==> src/rtl/pair_dist_engine.sv <==
`default_nettype none
// ============================================================================
// Module   : pair_dist_engine
// Purpose  : Min/max pairwise distance responder. When start goes low, it
//            loads NUM_VALS signed 16-bit operands from byte-wide data
//            memory. It then scans every unordered pair (j<k) for |a-b| and
//            writes the min and max distance back to memory (high byte
//            first). Completion is acknowledged on done.
// Ports    : clk, rst_n        clock, async active-low reset
//            start            active-low request (1 = arm, 0 = run)
//            done             high once results are in memory
//            mem_addr/mem_rd_data/mem_wr_en/mem_wr_data
//                             shared single-port data memory (sync read)
//            min_dist/max_dist, min_j/min_k, max_j/max_k
//                             last result and index pairs (debug)
// Revision : 1.0  initial release
// ============================================================================
module pair_dist_engine #(
   parameter int NUM_VALS = 32,
   parameter int MIN_ADDR = 66,
   parameter int MAX_ADDR = 68
) (
   input  logic        clk,
   input  logic        rst_n,
   input  logic        start,
   output logic        done,
   output logic [7:0]  mem_addr,
   input  logic [7:0]  mem_rd_data,
   output logic        mem_wr_en,
   output logic [7:0]  mem_wr_data,
   output logic [15:0] min_dist,
   output logic [15:0] max_dist,
   output logic [4:0]  min_j,
   output logic [4:0]  min_k,
   output logic [4:0]  max_j,
   output logic [4:0]  max_k
);

   typedef enum logic [2:0] {
      S_IDLE    = 3'd0,
      S_LOAD    = 3'd1,
      S_COMPARE = 3'd2,
      S_WRITE   = 3'd3,
      S_DONE    = 3'd4
   } state_t;

   localparam logic [6:0] c_load_last = 7'(2 * NUM_VALS);
   localparam logic [6:0] c_addr_last = 7'(2 * NUM_VALS - 1);
   localparam logic [4:0] c_k_last    = 5'(NUM_VALS - 1);
   localparam logic [4:0] c_j_last    = 5'(NUM_VALS - 2);
   localparam logic [7:0] c_min_hi    = 8'(MIN_ADDR);
   localparam logic [7:0] c_min_lo    = 8'(MIN_ADDR + 1);
   localparam logic [7:0] c_max_hi    = 8'(MAX_ADDR);
   localparam logic [7:0] c_max_lo    = 8'(MAX_ADDR + 1);

   state_t      r_state;
   logic        r_armed;
   logic [6:0]  r_cnt;
   logic [4:0]  r_j;
   logic [4:0]  r_k;
   logic [1:0]  r_wsub;
   logic [15:0] r_vals [0:31];

   logic [15:0] w_a;
   logic [15:0] w_b;
   logic [16:0] w_diff;
   logic [15:0] w_dist;
   logic        w_first;
   logic        w_min_upd;
   logic        w_max_upd;
   logic [15:0] w_min_nxt;
   logic        w_pair_last;
   logic        w_scan_end;
   logic [5:0]  w_byte;

   assign w_a    = r_vals[r_j];
   assign w_b    = r_vals[r_k];
   assign w_diff = {w_a[15], w_a} - {w_b[15], w_b};
   // Negation modulo 2^16 keeps the exact 65535 case intact.
   assign w_dist = w_diff[16] ? (16'd0 - w_diff[15:0]) : w_diff[15:0];

   // The first pair always seeds both results so that an all-equal operand
   // set still reports (0,1) for the max pair rather than the init indices.
   assign w_first     = (r_j == 5'd0) && (r_k == 5'd1);
   assign w_min_upd   = w_first || (w_dist < min_dist);
   assign w_max_upd   = w_first || (w_dist > max_dist);
   assign w_min_nxt   = w_min_upd ? w_dist : min_dist;
   assign w_pair_last = (r_k == c_k_last);
   assign w_scan_end  = w_pair_last && (r_j == c_j_last);

   // Read data trails the address by one cycle, so count c captures byte c-1.
   assign w_byte = 6'(r_cnt - 7'd1);

   always_ff @(posedge clk) begin
      if (r_state == S_LOAD && r_cnt != 7'd0) begin
         if (w_byte[0])
            r_vals[w_byte[5:1]][7:0]  <= mem_rd_data;
         else
            r_vals[w_byte[5:1]][15:8] <= mem_rd_data;
      end
   end

   always_ff @(posedge clk or negedge rst_n) begin
      if (!rst_n) begin
         r_state     <= S_IDLE;
         r_armed     <= 1'b0;
         r_cnt       <= 7'd0;
         r_j         <= 5'd0;
         r_k         <= 5'd0;
         r_wsub      <= 2'd0;
         done        <= 1'b0;
         mem_addr    <= 8'd0;
         mem_wr_en   <= 1'b0;
         mem_wr_data <= 8'd0;
         min_dist    <= 16'hFFFF;
         max_dist    <= 16'd0;
         min_j       <= 5'd0;
         min_k       <= 5'd0;
         max_j       <= 5'd0;
         max_k       <= 5'd0;
      end else begin
         case (r_state)
            S_IDLE: begin
               if (start) begin
                  r_armed <= 1'b1;
               end else if (r_armed) begin
                  r_state  <= S_LOAD;
                  r_armed  <= 1'b0;
                  r_cnt    <= 7'd0;
                  mem_addr <= 8'd0;
                  min_dist <= 16'hFFFF;
                  max_dist <= 16'd0;
                  min_j    <= 5'd0;
                  min_k    <= 5'd0;
                  max_j    <= 5'd0;
                  max_k    <= 5'd0;
               end
            end

            S_LOAD: begin
               if (r_cnt < c_addr_last)
                  mem_addr <= mem_addr + 8'd1;
               if (r_cnt == c_load_last) begin
                  r_state <= S_COMPARE;
                  r_j     <= 5'd0;
                  r_k     <= 5'd1;
               end else begin
                  r_cnt <= r_cnt + 7'd1;
               end
            end

            S_COMPARE: begin
               if (w_min_upd) begin
                  min_dist <= w_dist;
                  min_j    <= r_j;
                  min_k    <= r_k;
               end
               if (w_max_upd) begin
                  max_dist <= w_dist;
                  max_j    <= r_j;
                  max_k    <= r_k;
               end
               if (w_scan_end) begin
                  // First write is launched here, so it must see this
                  // cycle's final minimum.
                  r_state     <= S_WRITE;
                  r_wsub      <= 2'd0;
                  mem_wr_en   <= 1'b1;
                  mem_addr    <= c_min_hi;
                  mem_wr_data <= w_min_nxt[15:8];
               end else if (w_pair_last) begin
                  r_j <= r_j + 5'd1;
                  r_k <= r_j + 5'd2;
               end else begin
                  r_k <= r_k + 5'd1;
               end
            end

            S_WRITE: begin
               r_wsub <= r_wsub + 2'd1;
               case (r_wsub)
                  2'd0: begin
                     mem_addr    <= c_min_lo;
                     mem_wr_data <= min_dist[7:0];
                  end
                  2'd1: begin
                     mem_addr    <= c_max_hi;
                     mem_wr_data <= max_dist[15:8];
                  end
                  2'd2: begin
                     mem_addr    <= c_max_lo;
                     mem_wr_data <= max_dist[7:0];
                  end
                  default: begin
                     mem_wr_en <= 1'b0;
                     done      <= 1'b1;
                     r_state   <= S_DONE;
                  end
               endcase
            end

            S_DONE: begin
               if (start) begin
                  r_state <= S_IDLE;
                  done    <= 1'b0;
                  r_armed <= 1'b1;
               end
            end

            default: r_state <= S_IDLE;
         endcase
      end
   end

endmodule
`default_nettype wire

==> config.mk <==
export PLATFORM = asap7
export DESIGN_NAME = pair_dist_engine
export DESIGN_NICKNAME = d
export VERILOG_FILES = /design/src/rtl/pair_dist_engine.sv
export SDC_FILE = /design/constraint.sdc
export NUM_CORES = 1
export LEC_CHECK = 0
export BUFFER_PORTS_ARGS = -buffer_cell BUFx2_ASAP7_75t_R
export CAP_MARGIN = 20
export CORE_ASPECT_RATIO = 1.5
export CORE_MARGIN = 1.2
export CORE_UTILIZATION = 57
export CORNER = TC
export DETAILED_ROUTE_END_ITERATION = 6
export GPL_TIMING_DRIVEN = 0
export PLACE_DENSITY = 0.88
export SLEW_MARGIN = 15
export SYNTH_ARGS = -nofsm -noshare
export SYNTH_HDL_FRONTEND = slang
export SYNTH_SLANG_ARGS = --single-unit
==> constraint.sdc <==
# times in ps, capacitances in fF
create_clock -name clk -period 1020 [get_ports clk]
set_clock_uncertainty 5 [all_clocks]
set_input_delay 204 -clock clk [delete_from_list [all_inputs] [get_ports clk]]
set_output_delay 204 -clock clk [all_outputs]
set_load 1 [all_outputs]
Yosys cells after proc, flatten, opt, wreduce, memory -nomap -nowiden --
Memory sizes are Yosys's and may differ from the RTL's. Cells that the tools add are included.
Storage, ports and cells: bits in writable memories 512, input port bits 11, flip-flop bits (word level) 93, output and inout bits 70, memories kept 1
Memory list:
- r_vals | depth 32, width 16, read ports 2, clocked after memory_dff 0, wr ports 1, line 62 | logic [15:0] r_vals [0:31];
Operators by class: reduce and logical (&&, ||, !) cells 30, order comparisons 3, muxes and demuxes 64, equality and inequality tests 23, $add $sub $neg 9
Operators with widths (number):
- 16-bit 2-to-1 mux | 7
- 16-bit case mux with 2 select lines | 2
- 5-bit 2-to-1 mux | 12
- 5-bit case mux with 2 select lines | 6
- 8-bit case mux with 3 select lines | 2
- 8-bit 2-to-1 mux | 5
- 8-bit case mux with 4 select lines | 1
- 7-bit 2-to-1 mux | 3
- 2-bit != test (second input constant) | 10
- 3-bit 2-to-1 mux | 6
- 16-bit by 16-bit subtractor with 17-bit output | 1
- 16-bit > comparator | 1
- 16-bit < comparator | 1
- 8-bit case mux with 2 select lines | 1
- 4-bit AND reduction | 4
- 1-bit by 16-bit subtractor with 16-bit output (first input constant) | 1
- 3-bit case mux with 5 select lines | 1
- 3-bit AND reduction | 5
- 7-bit case mux with 2 select lines | 1
- 1-bit 2-to-1 mux | 12
- 6-bit AND reduction | 2
- 2-bit nonzero test | 6
- 5-bit by 1-bit adder with 5-bit output (second input constant) | 2
- 5-bit equality test (second input constant) | 2
- other kinds (27) | 35

Depth between registers and ports, before layout --
Gate-level depths: netlist of the first run. An unclocked memory read counts as a cell.
depth in word-level cells 9, depth in mapped cells 33, depth with buffers taken out 26

Least setup slack after synthesis of the first run --
No wires, ideal clock.
path type register to register, from register r_j[0], to register min_dist[6], data required time 986.4 ps, setup slack -34.1 ps, period minus slack after synthesis 1054.1 ps, setup time 28.6 ps, data arrival time 1020.6 ps, path buffers 5, stages on the path, launching flop included 30, cells stage by stage DFFASRHQNx1 BUFx6f BUFx4f BUFx3 OA211x2 OA21x2 AO21x1 OR3x1 OA211x2 OR4x1 OR5x1 OA31x2 AO32x1 MAJx2 FAx1 BUFx3 AO31x2 OA21x2 OAI21x1 AOI211x1 OA211x2 AOI221x1 OA211x2 OA211x2 OR4x1 AND5x2 NOR2x2 OAI21x1 BUFx3 AOI22x1
Between the ends: word-level cells in the longest chain between the ends 8
RTL lines:
- start, declared | line 59 | logic [4:0] r_j;
- start signal, assigned | line 172 | r_j <= r_j + 5'd1;
- memory 32 x 16 bit
- 16-bit by 16-bit subtractor with 17-bit output | line 78 | assign w_diff = {w_a[15], w_a} - {w_b[15], w_b};
- 1-bit by 16-bit subtractor with 16-bit output | line 80 | assign w_dist = w_diff[16] ? (16'd0 - w_diff[15:0]) : w_diff[15:0];
- 16-bit 2-to-1 mux | line 80
- 16-bit < comparator | line 85 | assign w_min_upd = w_first || (w_dist < min_dist);
- 1-bit logical OR | line 85
- 2-bit != test (no line)
- 4-bit AND reduction (no line)
- end signal, assigned | line 154 | min_dist <= w_dist;
- end, declared | line 31 | output logic [15:0] min_dist,
Parallel ways exist; a longest one is shown, timed or not. The select of a mux whose other input is x is not followed. A chain may end at the register's enable or synchronous reset.

Worst setup path in the final report of the first run --
from register r_k[0], to register min_j[1]
Between the ends: word-level cells in the longest chain between the ends 8
RTL lines:
- start, declared | line 60 | logic [4:0] r_k;
- start signal, assigned | line 173 | r_k <= r_j + 5'd2;
- start signal, assigned | line 175 | r_k <= r_k + 5'd1;
- memory 32 x 16 bit
- 16-bit by 16-bit subtractor with 17-bit output | line 78
- 1-bit by 16-bit subtractor with 16-bit output | line 80
- 16-bit 2-to-1 mux | line 80
- 16-bit < comparator | line 85
- 1-bit logical OR (*) | line 85
- 2-bit != test (no line) (*)
- 4-bit AND reduction (no line) (*)
- end signal, assigned | line 155 | min_j <= r_j;
- end, declared | line 33 | output logic [4:0] min_j,
Every way passes the cells marked *; elsewhere a longest branch is shown, timed or not.

==> results of run 1 <==
==> per-stage QoR <==
stage               setup TNS (ps)  std cells  util [%]  cell area [µm²]  setup slack [ps]
floorplan                   -811.5       4723         -            563.5            -21.95
global placement             -8617       5148     59.67            579.0            -162.6
detailed placement           -8815       5150     59.74            579.7            -167.4
CTS                          -2350       5272     62.49            606.4            -53.06
global route                 -4462       5296     62.80            609.4            -94.17
finish                       -4197       5296     62.80            609.4            -88.60
==> worst paths after layout <==
path,slack (ps),depth (start not counted),to,from
worst max-delay path,-89,32,min_j[1]$_DFFE_PN0P_,r_k[0]$_DFFE_PN0P_
worst min-delay path,52,1,done$_DFFE_PN0P_,done$_DFFE_PN0P_
worst max register to register,-89,32,min_j[1]$_DFFE_PN0P_,r_k[0]$_DFFE_PN0P_
max in group asynchronous,814,2,min_dist[1]$_DFFE_PN1P_,rst_n
min in group asynchronous,91,1,mem_wr_data[2]$_DFFE_PN0P_,rst_n
worst min register to register,52,1,done$_DFFE_PN0P_,done$_DFFE_PN0P_
==> flip-flops by register name, indices dropped and copies added, names as in the netlist <==
| register | cells |
|---|---|
| r_vals | 512 |
| max_dist | 16 |
| min_dist | 16 |
| mem_addr | 8 |
| mem_wr_data | 8 |
| r_cnt | 7 |
| max_j | 5 |
| max_k | 5 |
| min_j | 5 |
| min_k | 5 |
| r_j | 5 |
| r_k | 5 |
| r_state | 3 |
| r_wsub | 2 |
| done | 1 |
| mem_wr_en | 1 |
| r_armed | 1 |
==> per-layer routing <==
metal	global-route usage (%)	vias to the layer above	wire [µm]
M7	2.386	-	301
M6	0.1390	70	55
M5	15.59	87	2539
M4	5.174	1289	2944
M3	39.87	5533	9194
M2	33.69	24810	4447
M1	-	16330	-
==> cells in the mapped netlist, types with 7 or more instances <==
master                   instances  share of area, %
INVx1_ASAP7_75t_R              370               2.9
AOI221x1_ASAP7_75t_R             7              0.26
AOI211x1_ASAP7_75t_R            22              0.69
BUFx3_ASAP7_75t_R               61              0.96
OR2x2_ASAP7_75t_R               76               1.2
OR3x1_ASAP7_75t_R              188               2.9
AND3x1_ASAP7_75t_R             138               2.2
AO32x1_ASAP7_75t_R              36              0.75
AO33x2_ASAP7_75t_R              11              0.29
AND4x1_ASAP7_75t_R              20              0.37
OAI21x1_ASAP7_75t_R             69               1.4
AOI21x1_ASAP7_75t_R             28              0.59
NAND3x1_ASAP7_75t_R             12              0.34
XOR2x2_ASAP7_75t_R              11              0.32
DFFHQNx1_ASAP7_75t_R           512                27
MAJx2_ASAP7_75t_R               17              0.40
NAND2x1_ASAP7_75t_R            727                11
BUFx4f_ASAP7_75t_R              16              0.33
OA211x2_ASAP7_75t_R            358               7.5
AO222x2_ASAP7_75t_R              9              0.28
BUFx6f_ASAP7_75t_R              18              0.47
OAI22x1_ASAP7_75t_R             22              0.57
AOI22x1_ASAP7_75t_R             55               1.4
DFFASRHQNx1_ASAP7_75t_R         93               6.3
OA21x2_ASAP7_75t_R             377               6.9
AND2x2_ASAP7_75t_R             168               2.6
AO21x1_ASAP7_75t_R             508               8.0
XNOR2x2_ASAP7_75t_R             35               1.0
AO221x1_ASAP7_75t_R             19              0.50
NOR2x1_ASAP7_75t_R             238               3.7
BUFx2_ASAP7_75t_R              299               3.9
NOR3x1_ASAP7_75t_R              15              0.43
OR4x1_ASAP7_75t_R               44              0.80
==> area by class of cell <==
cell class	count	area, µm²
flip-flops and latches	605	184.6
clock buffers	44	12.66
clock inverters	12	1.371
repair buffers	165	14.62
tie cells	93	4.068
plain buffers	407	41.36
multi-input cells	3242	323.9
well taps	353	10.29
fillers	4746	360.9
inverters	375	16.56
==> kinds of logic after synthesis <==
| group | share of synthesized area (%) |
|---|---|
| simple gates | 26.32 |
| flops | 33.07 |
| fa+ha+maj | 0.4729 |
| buf+inv | 9.032 |
| xor+xnor | 1.322 |
| other cells | 0.007838 |
| compound gates | 29.77 |
==> timing repair <==
item                                    CTS  global route
cloned                                    8             1
setup buffers                            60            23
endpoints found under the setup margin   60            58
resized for setup                       164            20
pin swaps                                46            12
==> worst reg2reg max path, delay by kind of cell, from the launching register on <==
family                   cells  stage delay [ps]
AO/OA/AOI/OAI               15              454
buffers and inverters        8              258
AND/OR/NAND/NOR              7              254
adder cells (fa/ha/maj)      2               67
flip-flops                   1               62
==> metrics.txt, run 1 <==
# TYPE chip_impl_metric gauge
chip_impl_info{name="run_status",value="complete, but fails checks"} 1
chip_impl_info{name="violations",value="setup timing"} 1
chip_impl_metric{name="worst-path-max-fanout",unit=""} 10
chip_impl_metric{name="synthesis.area_per_instance",unit="µm²"} 0.1205
chip_impl_metric{name="cts_htree_levels",unit=""} 1
chip_impl_metric{name="post_cts_hold_buffer_count",unit=""} 0
chip_impl_info{name="ws_path_type",value="reg2reg"} 1
chip_impl_info{name="cts_tree",value="done"} 1
chip_impl_metric{name="drcViolationCount",unit=""} 0
chip_impl_metric{name="tightestPinTransition",unit="ps"} 147.0
chip_impl_metric{name="post_drt_via_cell_ratio",unit=""} 9.085
chip_impl_metric{name="global_route.overflow_total",unit=""} 0
chip_impl_metric{name="sinks_on_the_clock_net",unit=""} 605
chip_impl_metric{name="drt.antenna.violating_nets",unit=""} 0
chip_impl_metric{name="hpwlAfterDp",unit="mm"} 14.68
chip_impl_info{name="critical_path_s_slowest_cell",value="DFFASRHQNx1_ASAP7_75t_R"} 1
chip_impl_metric{name="relSlewSlack",unit="%"} 54.07
chip_impl_metric{name="drv_cap",unit=""} 0
chip_impl_metric{name="first_pass_grt_wire_length",unit="mm"} 26.55
chip_impl_metric{name="count_of_state_elements_after_synthesis",unit=""} 605
chip_impl_metric{name="area.growth.synth_to_final",unit="%"} 9.199
chip_impl_metric{name="post_synth_inst_count",unit=""} 4631
chip_impl_metric{name="placement.io_buffers",unit=""} 72
chip_impl_metric{name="die_w",unit="µm"} 27.95
chip_impl_metric{name="cp_slowest_stage_delay",unit="ps"} 62
chip_impl_metric{name="chipHeight",unit="µm"} 40.72
chip_impl_metric{name="insertion_delay",unit="ps"} 113
chip_impl_info{name="clockRootBuffer",value="BUFx8_ASAP7_75t_R"} 1
chip_impl_info{name="critPathLaunchType",value="flop"} 1
chip_impl_info{name="timing.critical_path.max_delay_family",value="compound AO/OA/AOI/OAI gates"} 1
chip_impl_metric{name="drive_above_1_share",unit="%"} 35.02
chip_impl_metric{name="final_nets",unit=""} 4932
chip_impl_metric{name="wire_per_inst",unit="µm"} 3.679
chip_impl_metric{name="report.final.hold_viol_count",unit=""} 0
chip_impl_metric{name="finalSetupViolations",unit=""} 58
chip_impl_metric{name="die-area",unit="mm²"} 0.001138
chip_impl_info{name="hp-class",value="reg2reg"} 1
chip_impl_metric{name="mappedNetlistArea",unit="µm²"} 558.1
chip_impl_metric{name="critical_path_required",unit="ps"} 1119
chip_impl_metric{name="rows",unit=""} 141
chip_impl_metric{name="hold_slack",unit="ps"} 51.65
chip_impl_metric{name="cp.buffers_inverters",unit=""} 8
chip_impl_info{name="layout_commonest_cell",value="NAND2x1_ASAP7_75t_R"} 1
chip_impl_metric{name="grt_max_degree",unit=""} 38
chip_impl_metric{name="critPathArrivalTime",unit="ps"} 1207
chip_impl_metric{name="first_global_vias",unit=""} 42000
chip_impl_metric{name="tritoncts.num_buffers",unit=""} 30
chip_impl_metric{name="timing.final.crit_period",unit="ps"} 1109
chip_impl_metric{name="ys_types",unit=""} 50
chip_impl_metric{name="final.setup.worst_slack",unit="ps"} -88.60
chip_impl_metric{name="seq_area_frac_synth",unit="%"} 33.07
chip_impl_metric{name="gr-usage-all-layers",unit="%"} 19.46
chip_impl_metric{name="drt_wl_total",unit="mm"} 19.48
chip_impl_metric{name="floorplan.initialDensity",unit="%"} 57.51
chip_impl_metric{name="drt_pre_antenna_iters",unit=""} 5
chip_impl_metric{name="core_area",unit="µm²"} 970.3
chip_impl_metric{name="top_level_ports",unit=""} 81
chip_impl_metric{name="yosysWarningCount",unit=""} 1
chip_impl_metric{name="detail_route.iter0.violations",unit=""} 1412
chip_impl_metric{name="clk_transition_reported_paths",unit="ps"} 20
chip_impl_info{name="critPathCaptureType",value="flop"} 1
chip_impl_metric{name="timing.fmax",unit="MHz"} 902.0
chip_impl_info{name="leading_cell_types_in_the_layout_fill_and_taps_excluded",value="NAND2x1_ASAP7_75t_R, DFFHQNx1_ASAP7_75t_R, AO21x1_ASAP7_75t_R"} 1
chip_impl_info{name="setup_repair_after_global_routing_missed_its_margin",value="true"} 1
chip_impl_metric{name="cts_buffer_depth",unit=""} 3
chip_impl_metric{name="antennaDiodeCount",unit=""} 0
chip_impl_metric{name="drv_slew",unit=""} 0
chip_impl_info{name="synth_flop_cell",value="DFFHQNx1_ASAP7_75t_R"} 1
chip_impl_metric{name="finalWeightedCongestion",unit=""} 0.7296
chip_impl_metric{name="final.period_utilization",unit="%"} 108.7
chip_impl_metric{name="num_vias",unit=""} 48120
chip_impl_metric{name="postSynth.asyncResetShare",unit="%"} 15.37
Power of run 1 is not shown: default switching activity piles up to over one toggle a cycle in this logic, so the estimate is an artifact.
==> run 2: changes to the inputs <==
CORE_UTILIZATION = 58   (was 57)
CTS_BUF_LIST = BUFx2_ASAP7_75t_R BUFx4_ASAP7_75t_R BUFx8_ASAP7_75t_R   (was default)
PLACE_DENSITY = 0.89   (was 0.88)
==> metrics.txt, run 2 (synthesized netlist as in run 1, its figures left out) <==
# TYPE chip_impl_metric gauge
chip_impl_info{name="run_status",value="complete, but fails checks"} 1
chip_impl_info{name="violations",value="setup timing"} 1
chip_impl_metric{name="drv_slew",unit=""} 0
chip_impl_metric{name="finalWeightedCongestion",unit=""} 0.7213
chip_impl_info{name="setup_repair_after_global_routing_missed_its_margin",value="true"} 1
chip_impl_metric{name="gr-usage-all-layers",unit="%"} 20.44
chip_impl_metric{name="final.setup.worst_slack",unit="ps"} -83.44
chip_impl_metric{name="post_cts_hold_buffer_count",unit=""} 0
chip_impl_metric{name="drcViolationCount",unit=""} 0
chip_impl_metric{name="critPathArrivalTime",unit="ps"} 1172
chip_impl_metric{name="top_level_ports",unit=""} 81
chip_impl_info{name="critPathLaunchType",value="flop"} 1
chip_impl_info{name="critical_path_s_slowest_cell",value="DFFASRHQNx1_ASAP7_75t_R"} 1
chip_impl_metric{name="post_drt_via_cell_ratio",unit=""} 9.134
chip_impl_metric{name="place_ws",unit="ps"} -177.1
chip_impl_metric{name="die-area",unit="mm²"} 0.001120
chip_impl_metric{name="report.final.hold_viol_count",unit=""} 0
chip_impl_metric{name="die_w",unit="µm"} 27.73
chip_impl_metric{name="drt_pre_antenna_iters",unit=""} 6
chip_impl_metric{name="clk_transition_reported_paths",unit="ps"} 17
chip_impl_metric{name="cts_htree_levels",unit=""} 3
chip_impl_metric{name="detail_route.iter0.violations",unit=""} 1484
chip_impl_info{name="cts_tree",value="done"} 1
chip_impl_metric{name="insertion_delay",unit="ps"} 100
chip_impl_metric{name="totalNegativeSetupSlack",unit="ps"} -4241
chip_impl_metric{name="core_area",unit="µm²"} 955.3
chip_impl_metric{name="final.period_utilization",unit="%"} 108.2
chip_impl_metric{name="min_delay_path_depth",unit=""} 1
chip_impl_metric{name="area.growth.synth_to_final",unit="%"} 10.29
chip_impl_info{name="hp-class",value="reg2reg"} 1
chip_impl_info{name="leading_cell_types_in_the_layout_fill_and_taps_excluded",value="NAND2x1_ASAP7_75t_R, DFFHQNx1_ASAP7_75t_R, AO21x1_ASAP7_75t_R"} 1
chip_impl_metric{name="num_vias",unit=""} 49040
chip_impl_metric{name="hpwlAfterDp",unit="mm"} 14.70
chip_impl_metric{name="finalSetupViolations",unit=""} 58
chip_impl_info{name="layout_commonest_cell",value="NAND2x1_ASAP7_75t_R"} 1
chip_impl_metric{name="first_pass_grt_wire_length",unit="mm"} 27.07
chip_impl_metric{name="placement.io_buffers",unit=""} 72
chip_impl_metric{name="relSlewSlack",unit="%"} 54.71
chip_impl_metric{name="tritoncts.num_buffers",unit=""} 68
chip_impl_metric{name="sinks_on_the_clock_net",unit=""} 605
chip_impl_metric{name="global_route.overflow_total",unit=""} 0
chip_impl_metric{name="worst-r2r-cell-count",unit=""} 33
chip_impl_info{name="critPathCaptureType",value="flop"} 1
chip_impl_metric{name="wire_per_inst",unit="µm"} 3.695
chip_impl_metric{name="critical_path_required",unit="ps"} 1088
chip_impl_metric{name="cp_slowest_stage_delay",unit="ps"} 61
chip_impl_metric{name="grt_max_degree",unit=""} 39
chip_impl_metric{name="chipHeight",unit="µm"} 40.39
chip_impl_metric{name="utilization",unit="%"} 64.43
chip_impl_metric{name="largest_reg_flops",unit=""} 512
chip_impl_metric{name="final_nets",unit=""} 4981
chip_impl_metric{name="timing.fmax",unit="MHz"} 906.3
chip_impl_metric{name="drive_above_1_share",unit="%"} 36.01
chip_impl_metric{name="antennaDiodeCount",unit=""} 0
chip_impl_metric{name="drv_cap",unit=""} 0
chip_impl_metric{name="drt.antenna.violating_nets",unit=""} 0
chip_impl_metric{name="first_global_vias",unit=""} 42560
chip_impl_info{name="clockRootBuffer",value="BUFx8_ASAP7_75t_R"} 1
chip_impl_metric{name="tightestPinTransition",unit="ps"} 144.9
chip_impl_metric{name="floorplan.initialDensity",unit="%"} 58.42
chip_impl_info{name="ws_path_type",value="reg2reg"} 1
chip_impl_metric{name="timing.final.crit_period",unit="ps"} 1103
chip_impl_metric{name="cts_buffer_depth",unit=""} 3
chip_impl_metric{name="rows",unit=""} 140
chip_impl_metric{name="worst-path-max-fanout",unit=""} 8
chip_impl_metric{name="drt_wl_total",unit="mm"} 19.84
[run 2: changes by cell type in the layout (fill, tap and decap cells not counted), moves of 4 or more]
cell and delta:
BUFx16f_ASAP7_75t_R -28, INVx2_ASAP7_75t_R +12, BUFx8_ASAP7_75t_R +85, BUFx10_ASAP7_75t_R -5, BUFx2_ASAP7_75t_R +13, BUFx12f_ASAP7_75t_R +7, BUFx24_ASAP7_75t_R -4, INVx5_ASAP7_75t_R -4
[run 2: routing by layer]
layer,global-route usage (%),vias to the layer above,wire length [µm]
M6,0.02758,25,86
M7,0.7743,-,99
M5,17.19,85,2751
M1,-,16450,-
M3,41.90,5944,9361
M4,6.073,1574,3162
M2,35.11,24960,4375
[run 2: final timing paths]
| check | from | endpoint | slack [ps] |
|---|---|---|---|
| setup / recovery | r_k[0]$_DFFE_PN0P_ | min_dist[10]$_DFFE_PN1P_ | -83 |
| hold / removal | done$_DFFE_PN0P_ | done$_DFFE_PN0P_ | 52 |
| max in group asynchronous | rst_n | min_dist[15]$_DFFE_PN1P_ | 800 |
| min in group asynchronous | rst_n | mem_wr_data[3]$_DFFE_PN0P_ | 111 |
| hold reg to reg | done$_DFFE_PN0P_ | done$_DFFE_PN0P_ | 52 |
| setup reg to reg | r_k[0]$_DFFE_PN0P_ | min_dist[10]$_DFFE_PN1P_ | -83 |
[run 2: layout make-up]
type	instances	area, µm²
fill	4579	339.8
multi-input combinational	3242	324.2
sequential	605	184.6
buffer	407	41.99
inverter	375	16.56
clock buffer	103	16.49
timing repair buffer	176	16.37
tap	351	10.24
tie	93	4.068
clock inverter	17	1.050
[run 2: critical path: cells and delay by family (launching register included)]
family	cells	cell delay [ps]
buf+inv	9	232
fa+ha+maj	2	64
compound gates	15	463
flops	1	61
simple gates	7	218
[run 2: through the flow]
step	std cells	hold WS, ps	area, µm²
6_report	5369	52.47	615.5
5_1_grt	5369	54.89	615.5
4_1_cts	5355	52.53	613.5
3_5_place_dp	5148	52.33	579.6
3_3_place_gp	5146	51.00	579.0
2_1_floorplan	4723	49.71	563.5
[run 2: repair_timing]
item                                    CTS  global route
endpoints found under the setup margin   60            58
cloned                                    6             1
resized for setup                       196            13
setup buffers                            82            13
pin swaps                                51            19
Power of run 2 is left out for the same reason.
==> run 3: changes to the inputs <==
CORE_UTILIZATION = 57   (was 58)
PLACE_DENSITY = 0.88   (was 0.89)
==> metrics.txt, run 3 (synthesized netlist as in run 1, its figures left out) <==
# TYPE chip_impl_metric gauge
chip_impl_metric{name="drt_pre_antenna_iters",unit=""} 5
chip_impl_metric{name="rows",unit=""} 141
chip_impl_metric{name="final.setup.worst_slack",unit="ps"} -74.37
chip_impl_info{name="hold-path-endpoint",value="done$_DFFE_PN0P_"} 1
chip_impl_metric{name="post_drt_via_cell_ratio",unit=""} 9.041
chip_impl_metric{name="hpwlAfterDp",unit="mm"} 14.68
chip_impl_info{name="r2r_end",value="min_dist[10]$_DFFE_PN1P_"} 1
chip_impl_metric{name="area.growth.synth_to_final",unit="%"} 10.23
chip_impl_metric{name="critPathArrivalTime",unit="ps"} 1164
chip_impl_metric{name="top_level_ports",unit=""} 81
chip_impl_metric{name="placement.io_buffers",unit=""} 72
chip_impl_metric{name="drv_slew",unit=""} 0
chip_impl_metric{name="sinks_on_the_clock_net",unit=""} 605
chip_impl_metric{name="floorplan.initialDensity",unit="%"} 57.51
chip_impl_info{name="critPathCaptureType",value="flop"} 1
chip_impl_metric{name="drt.antenna.violating_nets",unit=""} 0
chip_impl_info{name="leading_cell_types_in_the_layout_fill_and_taps_excluded",value="NAND2x1_ASAP7_75t_R, DFFHQNx1_ASAP7_75t_R, AO21x1_ASAP7_75t_R"} 1
chip_impl_info{name="layout_commonest_cell",value="NAND2x1_ASAP7_75t_R"} 1
chip_impl_metric{name="worst-r2r-cell-count",unit=""} 33
chip_impl_metric{name="first_global_vias",unit=""} 42700
chip_impl_metric{name="detail_route.iter0.violations",unit=""} 1495
chip_impl_metric{name="insertion_delay",unit="ps"} 101
chip_impl_metric{name="final.period_utilization",unit="%"} 107.3
chip_impl_metric{name="cp_slowest_stage_delay",unit="ps"} 61
chip_impl_metric{name="largest_reg_flops",unit=""} 512
chip_impl_metric{name="instances_no_fill",unit=""} 5369
chip_impl_metric{name="drt_wl_total",unit="mm"} 19.68
chip_impl_info{name="r2r_start",value="r_k[0]$_DFFE_PN0P_"} 1
chip_impl_metric{name="timing.final.crit_period",unit="ps"} 1094
chip_impl_metric{name="first_pass_grt_wire_length",unit="mm"} 26.85
chip_impl_metric{name="wire_per_inst",unit="µm"} 3.665
chip_impl_metric{name="totalNegativeSetupSlack",unit="ps"} -3987
chip_impl_metric{name="die-area",unit="mm²"} 0.001138
chip_impl_info{name="clockRootBuffer",value="BUFx8_ASAP7_75t_R"} 1
chip_impl_metric{name="finalWeightedCongestion",unit=""} 0.7296
chip_impl_metric{name="final_nets",unit=""} 4978
chip_impl_info{name="setup_repair_after_global_routing_missed_its_margin",value="true"} 1
chip_impl_info{name="ws_path_type",value="reg2reg"} 1
chip_impl_metric{name="tightestPinTransition",unit="ps"} 148.9
chip_impl_metric{name="tritoncts.num_buffers",unit=""} 69
chip_impl_metric{name="global_route.overflow_total",unit=""} 0
chip_impl_info{name="run_status",value="complete, but fails checks"} 1
chip_impl_info{name="hp-class",value="reg2reg"} 1
chip_impl_metric{name="cts_buffer_depth",unit=""} 3
chip_impl_metric{name="chipHeight",unit="µm"} 40.72
chip_impl_info{name="critPathMostFrequentCell",value="OA211x2_ASAP7_75t_R"} 1
chip_impl_metric{name="antennaDiodeCount",unit=""} 0
chip_impl_metric{name="relSlewSlack",unit="%"} 53.45
chip_impl_metric{name="core_area",unit="µm²"} 970.3
chip_impl_metric{name="dp_cells",unit=""} 5150
chip_impl_metric{name="critical_path_required",unit="ps"} 1090
chip_impl_metric{name="num_vias",unit=""} 48540
chip_impl_metric{name="gr-usage-all-layers",unit="%"} 19.78
chip_impl_metric{name="drcViolationCount",unit=""} 0
chip_impl_metric{name="cts_htree_levels",unit=""} 3
chip_impl_metric{name="utilization",unit="%"} 63.40
chip_impl_metric{name="finalSetupViolations",unit=""} 58
chip_impl_info{name="critical_path_s_slowest_cell",value="DFFASRHQNx1_ASAP7_75t_R"} 1
chip_impl_metric{name="die_w",unit="µm"} 27.95
chip_impl_metric{name="grt_max_degree",unit=""} 38
chip_impl_metric{name="drv_cap",unit=""} 0
chip_impl_metric{name="timing.fmax",unit="MHz"} 913.8
chip_impl_metric{name="drive_above_1_share",unit="%"} 35.91
chip_impl_metric{name="clk_transition_reported_paths",unit="ps"} 16
chip_impl_metric{name="report.final.hold_viol_count",unit=""} 0
chip_impl_metric{name="worst-path-max-fanout",unit=""} 10
chip_impl_info{name="worst_hold_startpoint",value="done$_DFFE_PN0P_"} 1
chip_impl_metric{name="min_delay_path_depth",unit=""} 1
chip_impl_info{name="cts_tree",value="done"} 1
chip_impl_metric{name="rrSetupSlack",unit="ps"} -74
chip_impl_metric{name="post_cts_hold_buffer_count",unit=""} 0
chip_impl_info{name="critPathLaunchType",value="flop"} 1
chip_impl_info{name="violations",value="setup timing"} 1
run 3: cell types whose count changed in the layout (fill, tap and decap cells not counted), sizes merged:
cell,delta
INV,+1
BUF,-3
run 3: worst max-delay path: cells and delay by family, from the launching register on:
family	cells	cell delay [ps]
AOI/OAI and AO/OA	16	486
buffers and inverters	9	234
and+or+nand+nor	6	188
adders and majority gates	2	65
DFF	1	61
run 3: per-stage QoR:
stage	cell area [µm²]	hold slack, ps	worst slack, ps
floorplan	563.5	49.71	-21.95
global placement	579.0	51.02	-162.6
detailed placement	579.7	52.12	-167.4
CTS	612.9	52.25	-45.94
global route	615.2	53.44	-78.66
finish	615.2	52.02	-74.37
run 3: cell type report:
class                           instances  area [µm²]
Clock buffer                          104       16.36
Clock inverter                         18       1.254
Buffer                                405       42.46
Fill cell                            4722       355.2
Timing Repair Buffer                  174       15.85
Inverter                              375       16.59
Multi-Input combinational cell       3242       323.7
Tap cell                              353       10.29
Sequential cell                       605       184.6
Tie cell                               93       4.068
run 3: timing repair:
action,CTS,global route
setup buffers,73,17
gates resized for setup,199,12
pin swaps,41,18
endpoints found under the setup margin,60,58
cloned,10,1
run 3: how the worst max path moves through the flow:
| stage | start | endpoint | slack (ps) | depth (start not counted) |
|---|---|---|---|---|
| global route | r_k[0]$_DFFE_PN0P_ | min_dist[11]$_DFFE_PN1P_ | -79 | 32 |
| detailed placement | r_j[1]$_DFFE_PN0P_ | min_j[1]$_DFFE_PN0P_ | -167 | 29 |
| global placement | r_j[1]$_DFFE_PN0P_ | min_dist[2]$_DFFE_PN1P_ | -163 | 29 |
| finish | r_k[0]$_DFFE_PN0P_ | min_dist[10]$_DFFE_PN1P_ | -74 | 33 |
| CTS | r_k[0]$_DFFE_PN0P_ | max_j[1]$_DFFE_PN0P_ | -46 | 33 |
| floorplan | r_j[0]$_DFFE_PN0P_ | max_dist[1]$_DFFE_PN0P_ | -22 | 30 |
run 3: metal layers:
metal  track usage (%)  up-vias  wire, µm
M7               2.274        -       265
M3               39.70     5585      9166
M5               17.12       92      2715
M2               33.22    24930      4451
M4               6.272     1436      3017
M1                   -    16450         -
M6             0.09626       55        62
Power of run 3 is left out for the same reason.
